File: src/rtl/branch_pkg.sv
// Shared types and defaults for the ID-stage branch resolve unit.
// Optional statistics counters are enabled with BRANCH_STATS_EN.
package branch_pkg;

  localparam int DEF_ADDR_W = 8;
  localparam int DEF_CNT_W  = 16;

  typedef enum logic [1:0] {
    BR_BEQ = 2'b00,
    BR_BNE = 2'b01,
    BR_J   = 2'b10,
    BR_JR  = 2'b11
  } br_type_e;

  typedef enum logic [1:0] {
    ST_IDLE     = 2'b00,
    ST_WAIT     = 2'b01,
    ST_REDIRECT = 2'b10
  } br_state_e;

  // J carries its target in the instruction; everything else reads rs/rt.
  function automatic logic needs_operands(input logic [1:0] t);
    return t != BR_J;
  endfunction

endpackage

File: src/rtl/branch_target_calc.sv
// Combinational taken/target evaluation for one branch in ID.
module branch_target_calc
  import branch_pkg::*;
#(
  parameter int ADDR_W = DEF_ADDR_W
) (
  input  logic [1:0]        br_type,
  input  logic [ADDR_W-1:0] br_pc,
  input  logic [ADDR_W-1:0] br_offset,
  input  logic [ADDR_W-1:0] rs_data,
  input  logic [ADDR_W-1:0] rt_data,
  output logic              taken,
  output logic [ADDR_W-1:0] target
);

  logic              eq;
  logic [ADDR_W-1:0] rel_tgt;

  assign eq      = (rs_data == rt_data);
  // PC-relative target wraps naturally in ADDR_W bits
  assign rel_tgt = br_pc + ADDR_W'(1) + br_offset;

  // Select decision and target by branch kind
  always_comb begin
    taken  = 1'b0;
    target = rel_tgt;
    case (br_type_e'(br_type))
      BR_BEQ: taken = eq;
      BR_BNE: taken = !eq;
      BR_J: begin
        taken  = 1'b1;
        target = br_offset;
      end
      BR_JR: begin
        taken  = 1'b1;
        target = rs_data;
      end
      default: ;
    endcase
  end

endmodule

File: src/rtl/branch_resolve_unit.sv
// ID-stage branch resolve FSM: waits on operand hazards, resolves, and
// holds the PC redirect until the pipeline is unstalled.
// Define BRANCH_STATS_EN to build the taken/resolve statistics counters.
module branch_resolve_unit
  import branch_pkg::*;
#(
  parameter int ADDR_W = DEF_ADDR_W,
  parameter int CNT_W  = DEF_CNT_W
) (
  input  logic              clk,
  input  logic              reset,
  input  logic              br_valid,
  input  logic [1:0]        br_type,
  input  logic [ADDR_W-1:0] br_pc,
  input  logic [ADDR_W-1:0] br_offset,
  input  logic [ADDR_W-1:0] rs_data,
  input  logic [ADDR_W-1:0] rt_data,
  input  logic              operands_ready,
  input  logic              stall,
  output logic              br_ready,
  output logic              hold,
  output logic              select,
  output logic [ADDR_W-1:0] jump_address,
  output logic              flush,
  output logic [CNT_W-1:0]  taken_count,
  output logic [CNT_W-1:0]  resolve_count
);

  br_state_e         state_q, state_d;
  logic              taken;
  logic [ADDR_W-1:0] target;
  logic              resolve;
  logic              ops_missing;

  branch_target_calc #(.ADDR_W(ADDR_W)) u_calc (
    .br_type   (br_type),
    .br_pc     (br_pc),
    .br_offset (br_offset),
    .rs_data   (rs_data),
    .rt_data   (rt_data),
    .taken     (taken),
    .target    (target)
  );

  assign ops_missing = needs_operands(br_type) && !operands_ready;

  // Next state, accept and hold decisions
  always_comb begin
    state_d  = state_q;
    resolve  = 1'b0;
    br_ready = 1'b0;
    hold     = 1'b0;
    case (state_q)
      ST_IDLE: begin
        if (br_valid) begin
          if (ops_missing) begin
            hold = 1'b1;
            if (!stall) state_d = ST_WAIT;
          end else if (!stall) begin
            resolve = 1'b1;
          end
        end
      end
      ST_WAIT: begin
        // Branch squashed by an older redirect: drop it silently
        if (!br_valid)           state_d = ST_IDLE;
        else if (ops_missing)    hold    = 1'b1;
        else if (!stall)         resolve = 1'b1;
      end
      ST_REDIRECT: begin
        // Instruction in ID is the wrong-path one being flushed
        if (!stall) state_d = ST_IDLE;
      end
      default: state_d = ST_IDLE;
    endcase
    if (resolve) begin
      br_ready = 1'b1;
      state_d  = taken ? ST_REDIRECT : ST_IDLE;
    end
    if (reset) begin
      resolve  = 1'b0;
      br_ready = 1'b0;
      hold     = 1'b0;
    end
  end

  // State and redirect registers; redirect persists until PC can move
  always_ff @(posedge clk) begin
    if (reset) begin
      state_q      <= ST_IDLE;
      select       <= 1'b0;
      flush        <= 1'b0;
      jump_address <= '0;
    end else begin
      state_q <= state_d;
      if (resolve) begin
        select <= taken;
        flush  <= taken;
        if (taken) jump_address <= target;
      end else if (state_q == ST_REDIRECT && !stall) begin
        select <= 1'b0;
        flush  <= 1'b0;
      end
    end
  end

`ifdef BRANCH_STATS_EN
  logic [CNT_W-1:0] taken_q, resolve_q;

  // Saturating statistics counters
  always_ff @(posedge clk) begin
    if (reset) begin
      taken_q   <= '0;
      resolve_q <= '0;
    end else if (resolve) begin
      if (!(&resolve_q))         resolve_q <= resolve_q + CNT_W'(1);
      if (taken && !(&taken_q))  taken_q   <= taken_q + CNT_W'(1);
    end
  end

  assign taken_count   = taken_q;
  assign resolve_count = resolve_q;
`else
  assign taken_count   = '0;
  assign resolve_count = '0;
`endif

endmodule

File: config.mk
export PLATFORM = asap7
export DESIGN_NAME = branch_resolve_unit
export DESIGN_NICKNAME = d
export VERILOG_FILES = /design/src/rtl/branch_pkg.sv /design/src/rtl/branch_target_calc.sv /design/src/rtl/branch_resolve_unit.sv
export SDC_FILE = /design/constraint.sdc
export NUM_CORES = 1
export LEC_CHECK = 0
export ABC_CLOCK_PERIOD_IN_PS = 260
export BUFFER_PORTS_ARGS = -buffer_cell BUFx4_ASAP7_75t_R
export CAP_MARGIN = 10
export CORE_MARGIN = 1
export CORE_UTILIZATION = 49
export CORNER = BC
export CTS_BUF_LIST = BUFx16f_ASAP7_75t_R
export CTS_CLUSTER_DIAMETER = 10
export CTS_CLUSTER_SIZE = 24
export DETAILED_ROUTE_END_ITERATION = 8
export GPL_TIMING_DRIVEN = 0
export PLACE_DENSITY = 0.91
export SYNTH_ARGS = -nofsm -noshare
export SYNTH_HDL_FRONTEND = slang
export SYNTH_SLANG_ARGS = --single-unit
File: constraint.sdc
# times in ps, capacitances in fF
create_clock -name clk -period 260 [get_ports clk]
set_clock_uncertainty 10 [all_clocks]
set_input_delay 52 -clock clk [delete_from_list [all_inputs] [get_ports clk]]
set_output_delay 52 -clock clk [all_outputs]
set_load 2 [all_outputs]
---- After elaboration in Yosys (flattened, before gate mapping) ----
Index checks and enable logic that the tools add are counted.
storage, ports and cells
  input bits .............................. 39
  register bits after elaboration ......... 11
  word-level logic and storage cells ...... 52
  output and inout port bits .............. 44
operators by class
  reduce and logical (&&, ||, !) cells .... 12
  multiplexer cells ....................... 23
  add/subtract/negate cells ............... 2
  equality and inequality tests ........... 12
operator list
  kind                                                                     number
  8-bit case mux with 2 select lines                                       1
  2-bit two-way mux                                                        7
  1-bit two-way mux                                                        13
  3-bit inequality test, second input constant                             4
  8-bit by 1-bit adder with 8-bit output, second input constant            1
  8-bit adder                                                              1
  8-bit == test                                                            1
  2-bit == test, second input constant                                     3
  2-bit case mux with 3 select lines                                       1
  5-bit AND reduction                                                      1
  2-bit by 1-bit == test with 1-bit output, second input constant          2
  2-bit logical NOT                                                        2
  2-bit OR reduction                                                       2
  1-bit logical NOT                                                        3
  3-bit by 2-bit inequality test with 1-bit output, second input constant  1
  1-bit case mux with 3 select lines                                       1
  1-bit logical AND                                                        2
  2-bit inequality test, second input constant                             1
  2-bit AND reduction                                                      1
  2-bit nonzero test                                                       1

---- Longest topological paths before layout ----
Gate-level depths: netlist of run 1.
  depth in word-level cells ............... 7
  depth in mapped cells ................... 7
  mapped depth without buffers ............ 7

---- Cells and area by module ----
From an unflattened synthesis of run 1, not the netlist that was laid out.
unflattened totals
  cells, all modules ...................... 186
  area, all modules ....................... 20.150 µm²
modules (own cells, without submodules)
  module               area an instance (µm²)  cells an instance  instances  sequential area each (µm²)
  branch_target_calc   10.323                  94                 1          0.000
  branch_resolve_unit  9.827                   92                 1          3.208

---- Worst setup path before layout of run 1 ----
No wires, ideal clock.
  path type ............................... input to register
  start point ............................. input port br_offset[1]
  end point ............................... register jump_address[6]
  arrival ................................. 183.1 ps
  setup time .............................. 15.2 ps
  path slack .............................. 51.7 ps
  data required time ...................... 234.8 ps
  path buffers ............................ 0
  stages on the path ...................... 7
  cell sequence ........................... INVx1 > FAx1 > MAJx2 > MAJx2 > NAND3x1 > AND5x1 > AO21x1
on the way
  longest elaborated chain between the ends .. 2
ends and longest elaborated chain
  what                                RTL line                   RTL
  start: declaration                  branch_resolve_unit.sv:15  input logic [ADDR_W-1:0] br_offset,
  8-bit adder                         branch_target_calc.sv:21   assign rel_tgt = br_pc + ADDR_W'(1) + br_offset;
  8-bit case mux with 2 select lines  branch_target_calc.sv:27   case (br_type_e'(br_type))
  end signal: assignment              branch_resolve_unit.sv:99  if (taken) jump_address <= target;
  end: declaration                    branch_resolve_unit.sv:23  output logic [ADDR_W-1:0] jump_address,
No other way between the ends.
A chain may end at the register's enable or synchronous reset.

---- Worst setup path in the final report of run 1 ----
  start point ............................. input port br_type[0]
  end point ............................... output port br_ready
on the way
  longest elaborated chain between the ends .. 7
ends and longest elaborated chain
  what                   RTL line                   RTL
  start: declaration     branch_resolve_unit.sv:13  input logic [1:0] br_type,
  2-bit inequality test  branch_pkg.sv:23           return t != BR_J;
  1-bit logical AND      branch_resolve_unit.sv:45  assign ops_missing = needs_operands(br_type) && !operands_ready;
  1-bit two-way mux      branch_resolve_unit.sv:67  else if (ops_missing) hold = 1'b1;
  1-bit two-way mux      branch_resolve_unit.sv:55  if (br_valid) begin
  1-bit two-way mux      -
  1-bit two-way mux      branch_resolve_unit.sv:76  if (resolve) begin
  1-bit two-way mux      branch_resolve_unit.sv:80  if (reset) begin
  end: declaration       branch_resolve_unit.sv:20  output logic br_ready,
No other way between the ends.

==> results of run 1 <==
[critical path, cell delays in order]
cell	delay [ps]
BUFx4	20
INVx2	12
AOI21x1	10
OR4x1	27
BUFx4	27
INVx1	9
BUFx4	19
[registers in the layout (all words and copies together), names as in the netlist]
signal        flops
flush             1
state_q           2
jump_address      8
[cell families (layout without fill, tap and decap cells)]
logic type	after synthesis	in the layout	share of synthesized area, %
simple gates	66	66	27.4
buf+inv	62	114	17.5
compound gates	50	50	27.0
xor+xnor	16	16	11.2
flops	11	11	13.7
fa+ha+maj	5	5	3.12
other cells	1	32	0.187
[cell type report]
type	count	share of cell area [%]
tap	50	4.54
sequential	11	9.99
buffer	41	9.85
timing repair buffer	48	15.3
clock buffer	3	3.00
inverter	21	2.91
tie	32	4.36
multi-input combinational	137	50.0
clock inverter	1	0.136
[metrics by stage]
step,hold slack [ps],std cells,cell area (um2)
after detailed placement,34.3,340,31.1
after global routing,34.3,344,32.1
after global placement,35.3,340,31.1
final,34.8,344,32.1
after CTS,33.7,344,32.1
after floorplan,32.2,242,24.8
[power by group]
group / internal, uW / total [uW] / switching [uW]
clock network: 106 / 137 / 31.4
registers: 69.3 / 71.5 / 2.21
logic: 78.8 / 141 / 62.1
[cells in the mapped netlist (all sizes together) (2+ instances only)]
master	number	area share [%]
AND2	11	4.1
AND3	6	2.2
AND4	5	2.3
AO21	19	7.1
AO221	2	1.2
AOI21	2	1.0
AOI211	3	2.2
BUF	41	14
DFFHQN	11	14
INV	21	4.0
MAJ	4	2.2
NAND2	7	2.6
NAND3	2	1.4
NOR2	14	5.2
NOR3	2	1.9
OA21	6	2.6
OA211	7	3.5
OA31	7	6.5
OR2	6	2.2
OR3	7	2.6
OR4	5	2.2
XNOR2	9	6.4
XOR2	7	4.8
[worst paths after layout]
check                           slack [ps]  cells after the start               to
worst max register to register          82                      5  jump_address[7]
worst min register to register          36                      1       state_q[0]
worst min-delay path                    35                      2       state_q[0]
worst max-delay path                    21                      7         br_ready
[routing by layer]
layer,part of all wire [%],GRT usage [%],vias up
M5,6.5,3.90,0
M2,30,14.1,970
M7,0,0,-
M4,16,5.04,46
M1,-,-,818
M3,47,16.0,152
M6,0,0,0
==> impl_metrics.py, run 1 <==
metrics = {
    "worst_hold_path": {
        "hp-start": "br_valid",
        "hold_path.class": "in -> reg",
    },
    "route": {
        "vias": 1986,
        "drt_wl_total_um": 490,
        "first_pass_iters": 4,
        "via_per_inst": 5.77,
        "drc": 0,
        "wl_per_cell_um": 1.42,
        "wl_m4_um": 80,
        "wirelength_m2_um": 148,
        "drtIter0Drc": 36,
        "ant_nets": 0,
        "m3_length_um": 229,
    },
    "global_route": {
        "grt_pass1_wl_um": 810,
        "grtUsageTotal_pct": 7.97,
        "overflow": 0,
        "grt_pass1_vias": 2010,
        "grt_start_max_net_pins": 11,
    },
    "setup_path": {
        "worstPathMaxFanout": 10,
        "cp.required_ps": 198,
        "criticalPathCategory": "in -> out",
        "cp-start-kind": "input pin",
        "worst_r2r_startpoint": "state_q[1]",
        "cp_data_arrival_time_ps": 177,
        "crit_start": "br_type[0]",
        "cp-end-kind": "output pin",
    },
    "die": {
        "die_x_um": 8.91,
        "die_h_um": 8.91,
        "core.rowCount": 25,
        "num_io_pins": 83,
        "start_util_pct": 50.6,
        "core_um2": 46.3,
        "die_area_um2": 79.4,
    },
    "cts": {
        "cts.sinks": 11,
        "cts_buffers": 3,
        "cts_tree": "built",
        "htreeDepth": 1,
        "clkLatencyLatePin_ps": 27,
        "cts_setup_buffers": 0,
        "root_buffer": "BUFx16f",
        "ctsHoldBuffers": 0,
        "path_clk_slew_ps": 6,
        "cts-resized-gates": 0,
        "cts.path.max_buffers": 2,
    },
    "layout": {
        "regArea_um2": 3.21,
        "areaGrowthSynthToFinish_pct": 37.3,
        "multiInputGateArea_um2": 16.1,
        "final_nets": 335,
        "fin_util_pct": 69.4,
        "final_cell_mix": "BUFx4, BUFx2, TIELOx1",
        "layout-drive-gt1-share_pct": 51.7,
        "final_common_cell": "BUFx4",
        "diodes": 0,
        "fillers": 246,
    },
    "yosys": {
        "synthArstFlopShare_pct": 0,
        "yosys_register_bits": 11,
        "synth_area_um2": 23.4,
        "synth_area_per_cell_um2": 0.111,
        "synthFlopType": "DFFHQNx1",
        "synth_warnings": 1,
        "synth_cell_types": 36,
        "ys_seq_area_share_pct": 13.7,
        "netlist_instances": 211,
    },
    "sta": {
        "final.period_utilization_pct": 92.1,
        "fin_ws_ps": 20.6,
        "rsz0062_at_grt": "no",
        "final.min_clock_period_ps": 239,
        "finalSetupTns_ps": 0,
        "tightest_slew_ps": 42.8,
        "fmax_ghz": 4.18,
        "relSlewSlack_pct": 86.6,
        "setup_viol": 0,
        "finalHoldViolCount": 0,
        "final_max_slew_viol_count": 0,
    },
    "placement": {
        "place_hpwl_um": 436,
        "port_buffers": 48,
        "place_congestion": 0.489,
        "place_ws_ps": 20.5,
    },
    "power_and_ir_drop": {
        "power_density_nw_per_um2": 10900,
        "total_power_uw": 350,
        "peakVddDrop_mv": 3.07,
        "p_leak_uw": 0.0219,
    },
    "status": {
        "outcome": "finished, final reports clean",
    },
    "flow_run": {
        "drv_cap": 0,
    },
}
No activity file was read; power rests on OpenSTA's default activity.
==> run 2, diff against run 1 <==
--- a/config.mk
+++ b/config.mk
@@ -12,5 +12,5 @@
 export CORE_UTILIZATION = 49
 export CORNER = BC
-export CTS_BUF_LIST = BUFx16f_ASAP7_75t_R
+export CTS_BUF_LIST = BUFx8_ASAP7_75t_R BUFx16f_ASAP7_75t_R
 export CTS_CLUSTER_DIAMETER = 10
 export CTS_CLUSTER_SIZE = 24
==> constraint.sdc (replaced) <==
# times in ps, capacitances in fF
create_clock -name clk -period 260 [get_ports clk]
set_clock_uncertainty 10 [all_clocks]
set_input_delay 26 -clock clk [delete_from_list [all_inputs] [get_ports clk]]
set_output_delay 26 -clock clk [all_outputs]
set_load 2 [all_outputs]
==> impl_metrics.py, run 2 (synthesis gave the netlist of run 1 again) <==
metrics = {
    "status": {
        "outcome": "finished, final reports clean",
    },
    "setup_path": {
        "worstPathMaxFanout": 10,
        "slowest_delay_ps": 46,
        "cp_slowest_cell": "DFFHQNx1",
        "critPathMostFrequentCell": "BUFx4",
        "criticalPathCategory": "reg -> out",
        "cp-start-kind": "register",
        "r2r_slack_ps": 84,
        "path_buf_inv": 3,
        "path_cells": "NAND2x1, OR4x1, BUFx4, INVx1, BUFx4",
        "path_delay_family": "buffers and inverters",
        "cp.required_ps": 224,
        "cp_data_arrival_time_ps": 176,
        "cp-end-kind": "output pin",
    },
    "route": {
        "via_per_inst": 5.69,
        "drc": 0,
        "drt_wl_total_um": 485,
        "first_pass_iters": 4,
        "ant_nets": 0,
        "vias": 1957,
        "wl_per_cell_um": 1.41,
        "drtIter0Drc": 32,
    },
    "global_route": {
        "grt_pass1_wl_um": 801,
        "overflow": 0,
        "grtUsageTotal_pct": 7.87,
        "grt_start_max_net_pins": 11,
        "grt_pass1_vias": 1988,
    },
    "sta": {
        "fmax_ghz": 4.71,
        "finalHoldViolCount": 0,
        "final.min_clock_period_ps": 212,
        "tightest_slew_ps": 43.8,
        "relSlewSlack_pct": 86.3,
        "setup_viol": 0,
        "final_max_slew_viol_count": 0,
        "final.period_utilization_pct": 81.7,
        "fin_ws_ps": 47.7,
        "rsz0062_at_grt": "no",
        "finalSetupTns_ps": 0,
    },
    "die": {
        "core_um2": 46.3,
        "start_util_pct": 50.6,
        "die_h_um": 8.91,
        "die_x_um": 8.91,
        "die_area_um2": 79.4,
        "num_io_pins": 83,
        "core.rowCount": 25,
    },
    "worst_hold_path": {
        "hold_path.class": "in -> reg",
    },
    "cts": {
        "ctsHoldBuffers": 0,
        "cts.sinks": 11,
        "cts_tree": "built",
        "cts.path.max_buffers": 2,
        "cts-resized-gates": 0,
        "cts_setup_buffers": 0,
        "cts_buffers": 3,
        "clkLatencyLatePin_ps": 32,
        "root_buffer": "BUFx8",
        "path_clk_slew_ps": 9,
        "htreeDepth": 1,
    },
    "layout": {
        "largest-register": "jump_address",
        "reg_top3": "jump_address (8), state_q (2), flush (1)",
        "final_common_cell": "BUFx4",
        "final_nets": 335,
        "multiInputGateArea_um2": 16.1,
        "regArea_um2": 3.21,
        "stdcell_count": 344,
        "diodes": 0,
        "fillers": 249,
        "areaGrowthSynthToFinish_pct": 35.4,
        "largest_reg_flops": 8,
        "layout-drive-gt1-share_pct": 51.7,
        "final_cell_mix": "BUFx4, BUFx2, TIELOx1",
    },
    "placement": {
        "place_ws_ps": 51.0,
        "port_buffers": 48,
        "place_hpwl_um": 436,
        "placedCellCount": 340,
        "place_congestion": 0.489,
    },
    "power_and_ir_drop": {
        "total_power_uw": 289,
        "peakVddDrop_mv": 1.65,
        "power_density_nw_per_um2": 9110,
        "p_leak_uw": 0.0214,
    },
    "flow_run": {
        "drv_cap": 0,
    },
}
run 2: changes by cell type in the layout (fill, tap and decap cells not counted):
cell     previous run  this run
BUFx16f             3         0
BUFx8               0         3
run 2: metrics by stage:
step | hold WS [ps] | util, % | area, um2
global route | 2.48 | 68.4 | 31.7
CTS | 2.34 | 68.4 | 31.7
global placement | 35.3 | 67.2 | 31.1
floorplan | 16.1 | - | 24.8
finish | 3.09 | 68.4 | 31.7
detailed placement | 34.3 | 67.2 | 31.1
run 2: metal layers:
layer / track usage (%) / vias to the layer above / routed length [um]
M2: 14.1 / 959 / 148
M5: 3.90 / 0 / 32
M3: 15.7 / 138 / 224
M7: 0 / - / 0
M1: - / 818 / -
M6: 0 / 0 / 0
M4: 4.88 / 42 / 79
run 2: layout make-up:
type / instances / share of cell area, %
Clock buffer: 3 / 1.66
Buffer: 41 / 9.99
Tap cell: 50 / 4.60
Tie cell: 32 / 4.42
Clock inverter: 1 / 0.138
Multi-Input combinational cell: 137 / 50.7
Timing Repair Buffer: 48 / 15.5
Inverter: 21 / 2.95
Sequential cell: 11 / 10.1
run 2: report_power, final:
part           total (uW)  leakage (uW)  switching [uW]  internal [uW]
Combinational         141        0.0191            62.0           78.8
Sequential           71.1       0.00180            2.21           68.8
Clock                76.7      0.000473            23.8           52.9
Total                 289        0.0214            88.0            201
run 2: final timing paths:
kind,cells past startpoint,end,start
max,5,br_ready,state_q[1]
min,2,state_q[0],br_valid
max reg2reg,5,jump_address[7],state_q[1]
min reg2reg,1,state_q[0],state_q[1]
==> run 3, diff against run 2 <==
ABC_CLOCK_PERIOD_IN_PS = 199   (was 260)
clock period = 199 ps   (was 260 ps; I/O delays follow)
==> impl_metrics.py, run 3 (synthesis gave the netlist of run 1 again) <==
metrics = {
    "layout": {
        "areaGrowthSynthToFinish_pct": 36.3,
        "fin_util_pct": 68.9,
        "stdcell_area_um2": 31.9,
        "largest_reg_flops": 8,
        "final_nets": 337,
        "regArea_um2": 3.21,
        "multiInputGateArea_um2": 16.1,
        "final_cell_mix": "BUFx4, BUFx2, TIELOx1",
        "fillers": 244,
        "diodes": 0,
        "final_common_cell": "BUFx4",
        "reg_top3": "jump_address (8), state_q (2), flush (1)",
        "largest-register": "jump_address",
        "layout-drive-gt1-share_pct": 52.0,
    },
    "sta": {
        "finalHoldViolCount": 0,
        "setup_viol": 0,
        "final.min_clock_period_ps": 193,
        "final.period_utilization_pct": 97.0,
        "fmax_ghz": 5.18,
        "rsz0062_at_grt": "no",
        "hold_ws_ps": 8.69,
        "final_max_slew_viol_count": 0,
        "relSlewSlack_pct": 86.5,
        "finalSetupTns_ps": 0,
        "fin_ws_ps": 6.05,
        "tightest_slew_ps": 43.0,
    },
    "route": {
        "via_per_inst": 5.70,
        "wl_per_cell_um": 1.40,
        "drc": 0,
        "m3_length_um": 225,
        "drtIter0Drc": 39,
        "wirelength_m2_um": 147,
        "drt_wl_total_um": 486,
        "first_pass_iters": 3,
        "vias": 1973,
        "wl_m4_um": 82,
        "ant_nets": 0,
    },
    "die": {
        "start_util_pct": 50.6,
        "num_io_pins": 83,
        "core_um2": 46.3,
        "die_area_um2": 79.4,
        "die_x_um": 8.91,
        "core.rowCount": 25,
        "die_h_um": 8.91,
    },
    "power_and_ir_drop": {
        "power_density_nw_per_um2": 11900,
        "p_sw_uw": 116,
        "peakVddDrop_mv": 2.16,
        "clkPwrFrac_pct": 26.6,
        "internal_power_uw": 263,
        "seq_power_share_pct": 24.4,
        "combPwrFrac_pct": 49.0,
        "p_sw_share_pct": 30.5,
        "p_leak_uw": 0.0217,
    },
    "placement": {
        "place_congestion": 0.489,
        "place_hpwl_um": 436,
        "place_ws_ps": -3.94,
        "port_buffers": 48,
        "place_area_um2": 31.1,
    },
    "cts": {
        "cts.sinks": 11,
        "cts_buffers": 3,
        "clkLatencyLatePin_ps": 32,
        "cts_tree": "built",
        "path_clk_slew_ps": 9,
        "root_buffer": "BUFx8",
        "htreeDepth": 1,
        "cts.path.max_buffers": 2,
    },
    "setup_path": {
        "cp_data_arrival_time_ps": 163,
        "path_buf_inv": 3,
        "worstPathMaxFanout": 10,
        "r2r_slack_ps": 36,
        "cp_slowest_cell": "DFFHQNx1",
        "path_delay_family": "buffers and inverters",
        "criticalPathCategory": "reg -> out",
        "worst_r2r_startpoint": "state_q[1]",
        "slowest_delay_ps": 41,
        "cp-end-kind": "output pin",
        "crit_start": "state_q[1]",
        "r2r_cells": 5,
        "cp.required_ps": 169,
        "r2r-end": "jump_address[7]",
        "cp-start-kind": "register",
        "path_cells": "NAND2x1, OR4x1, BUFx6f, INVx1, BUFx4",
    },
    "worst_hold_path": {
        "min_to": "state_q[0]",
        "hold_path.class": "in -> reg",
        "worstHoldPathCells": 3,
        "hp-start": "br_valid",
    },
    "global_route": {
        "grt_pass1_vias": 2000,
        "overflow": 0,
        "grt_start_max_net_pins": 11,
        "grt_pass1_wl_um": 805,
        "grtUsageTotal_pct": 7.90,
    },
    "status": {
        "outcome": "finished, final reports clean",
    },
    "flow_run": {
        "drv_cap": 0,
    },
}
run 3: cell types whose count changed in the layout (fill, tap and decap cells not counted):
cell and delta:
BUFx2 +1, BUFx3 +1, BUFx4 -1, BUFx6f +1
run 3: area by class of cell:
cell class	instances	area share (%)
plain buffers	41	10.1
clock buffers	3	1.65
clock inverters	1	0.137
inverters	21	2.93
multi-input cells	137	50.3
flip-flops and latches	11	10.1
well taps	50	4.57
tie cells	32	4.39
repair buffers	50	15.9
run 3: worst max path at each step:
stage,to,cells past startpoint
6_report,br_ready,5
5_1_grt,br_ready,5
2_1_floorplan,jump_address[6],7
4_1_cts,br_ready,5
3_3_place_gp,jump_address[6],8
3_5_place_dp,jump_address[6],8
run 3: power by group through the flow:
stage                     logic (uW)  clock network, uW  registers (uW)
after floorplan                  133                  0            94.5
after global placement           181                  0            94.8
after detailed placement         183                  0            94.8
after CTS                        185                102            92.6
after global routing             193                105            92.7
final                            186                101            92.6
run 3: worst min-delay path, cell delays in order:
cell and delay (ps):
BUFx2 10, BUFx4 19, AND4x1 12
run 3: layer usage:
metal | global-route usage, % | part of all wire [%]
M7 | 0 | 0
M6 | 0 | 0
M5 | 3.90 | 6.2
M4 | 4.88 | 17
M3 | 15.7 | 46
M2 | 14.1 | 30
run 3: metrics by stage:
| step | power, uW | instances |
|---|---|---|
| finish | 379 | 346 |
| global route | 391 | 346 |
| detailed placement | 278 | 340 |
| global placement | 276 | 340 |
| floorplan | 227 | 242 |
| CTS | 379 | 346 |
run 3: what timing repair did:
item,4_1_cts,5_1_grt
setup endpoints to repair,1,1
gates cloned,0,0
endpoints found under the hold margin,1,0
hold buffers,1,0
setup buffers,1,0
resized for setup,1,1
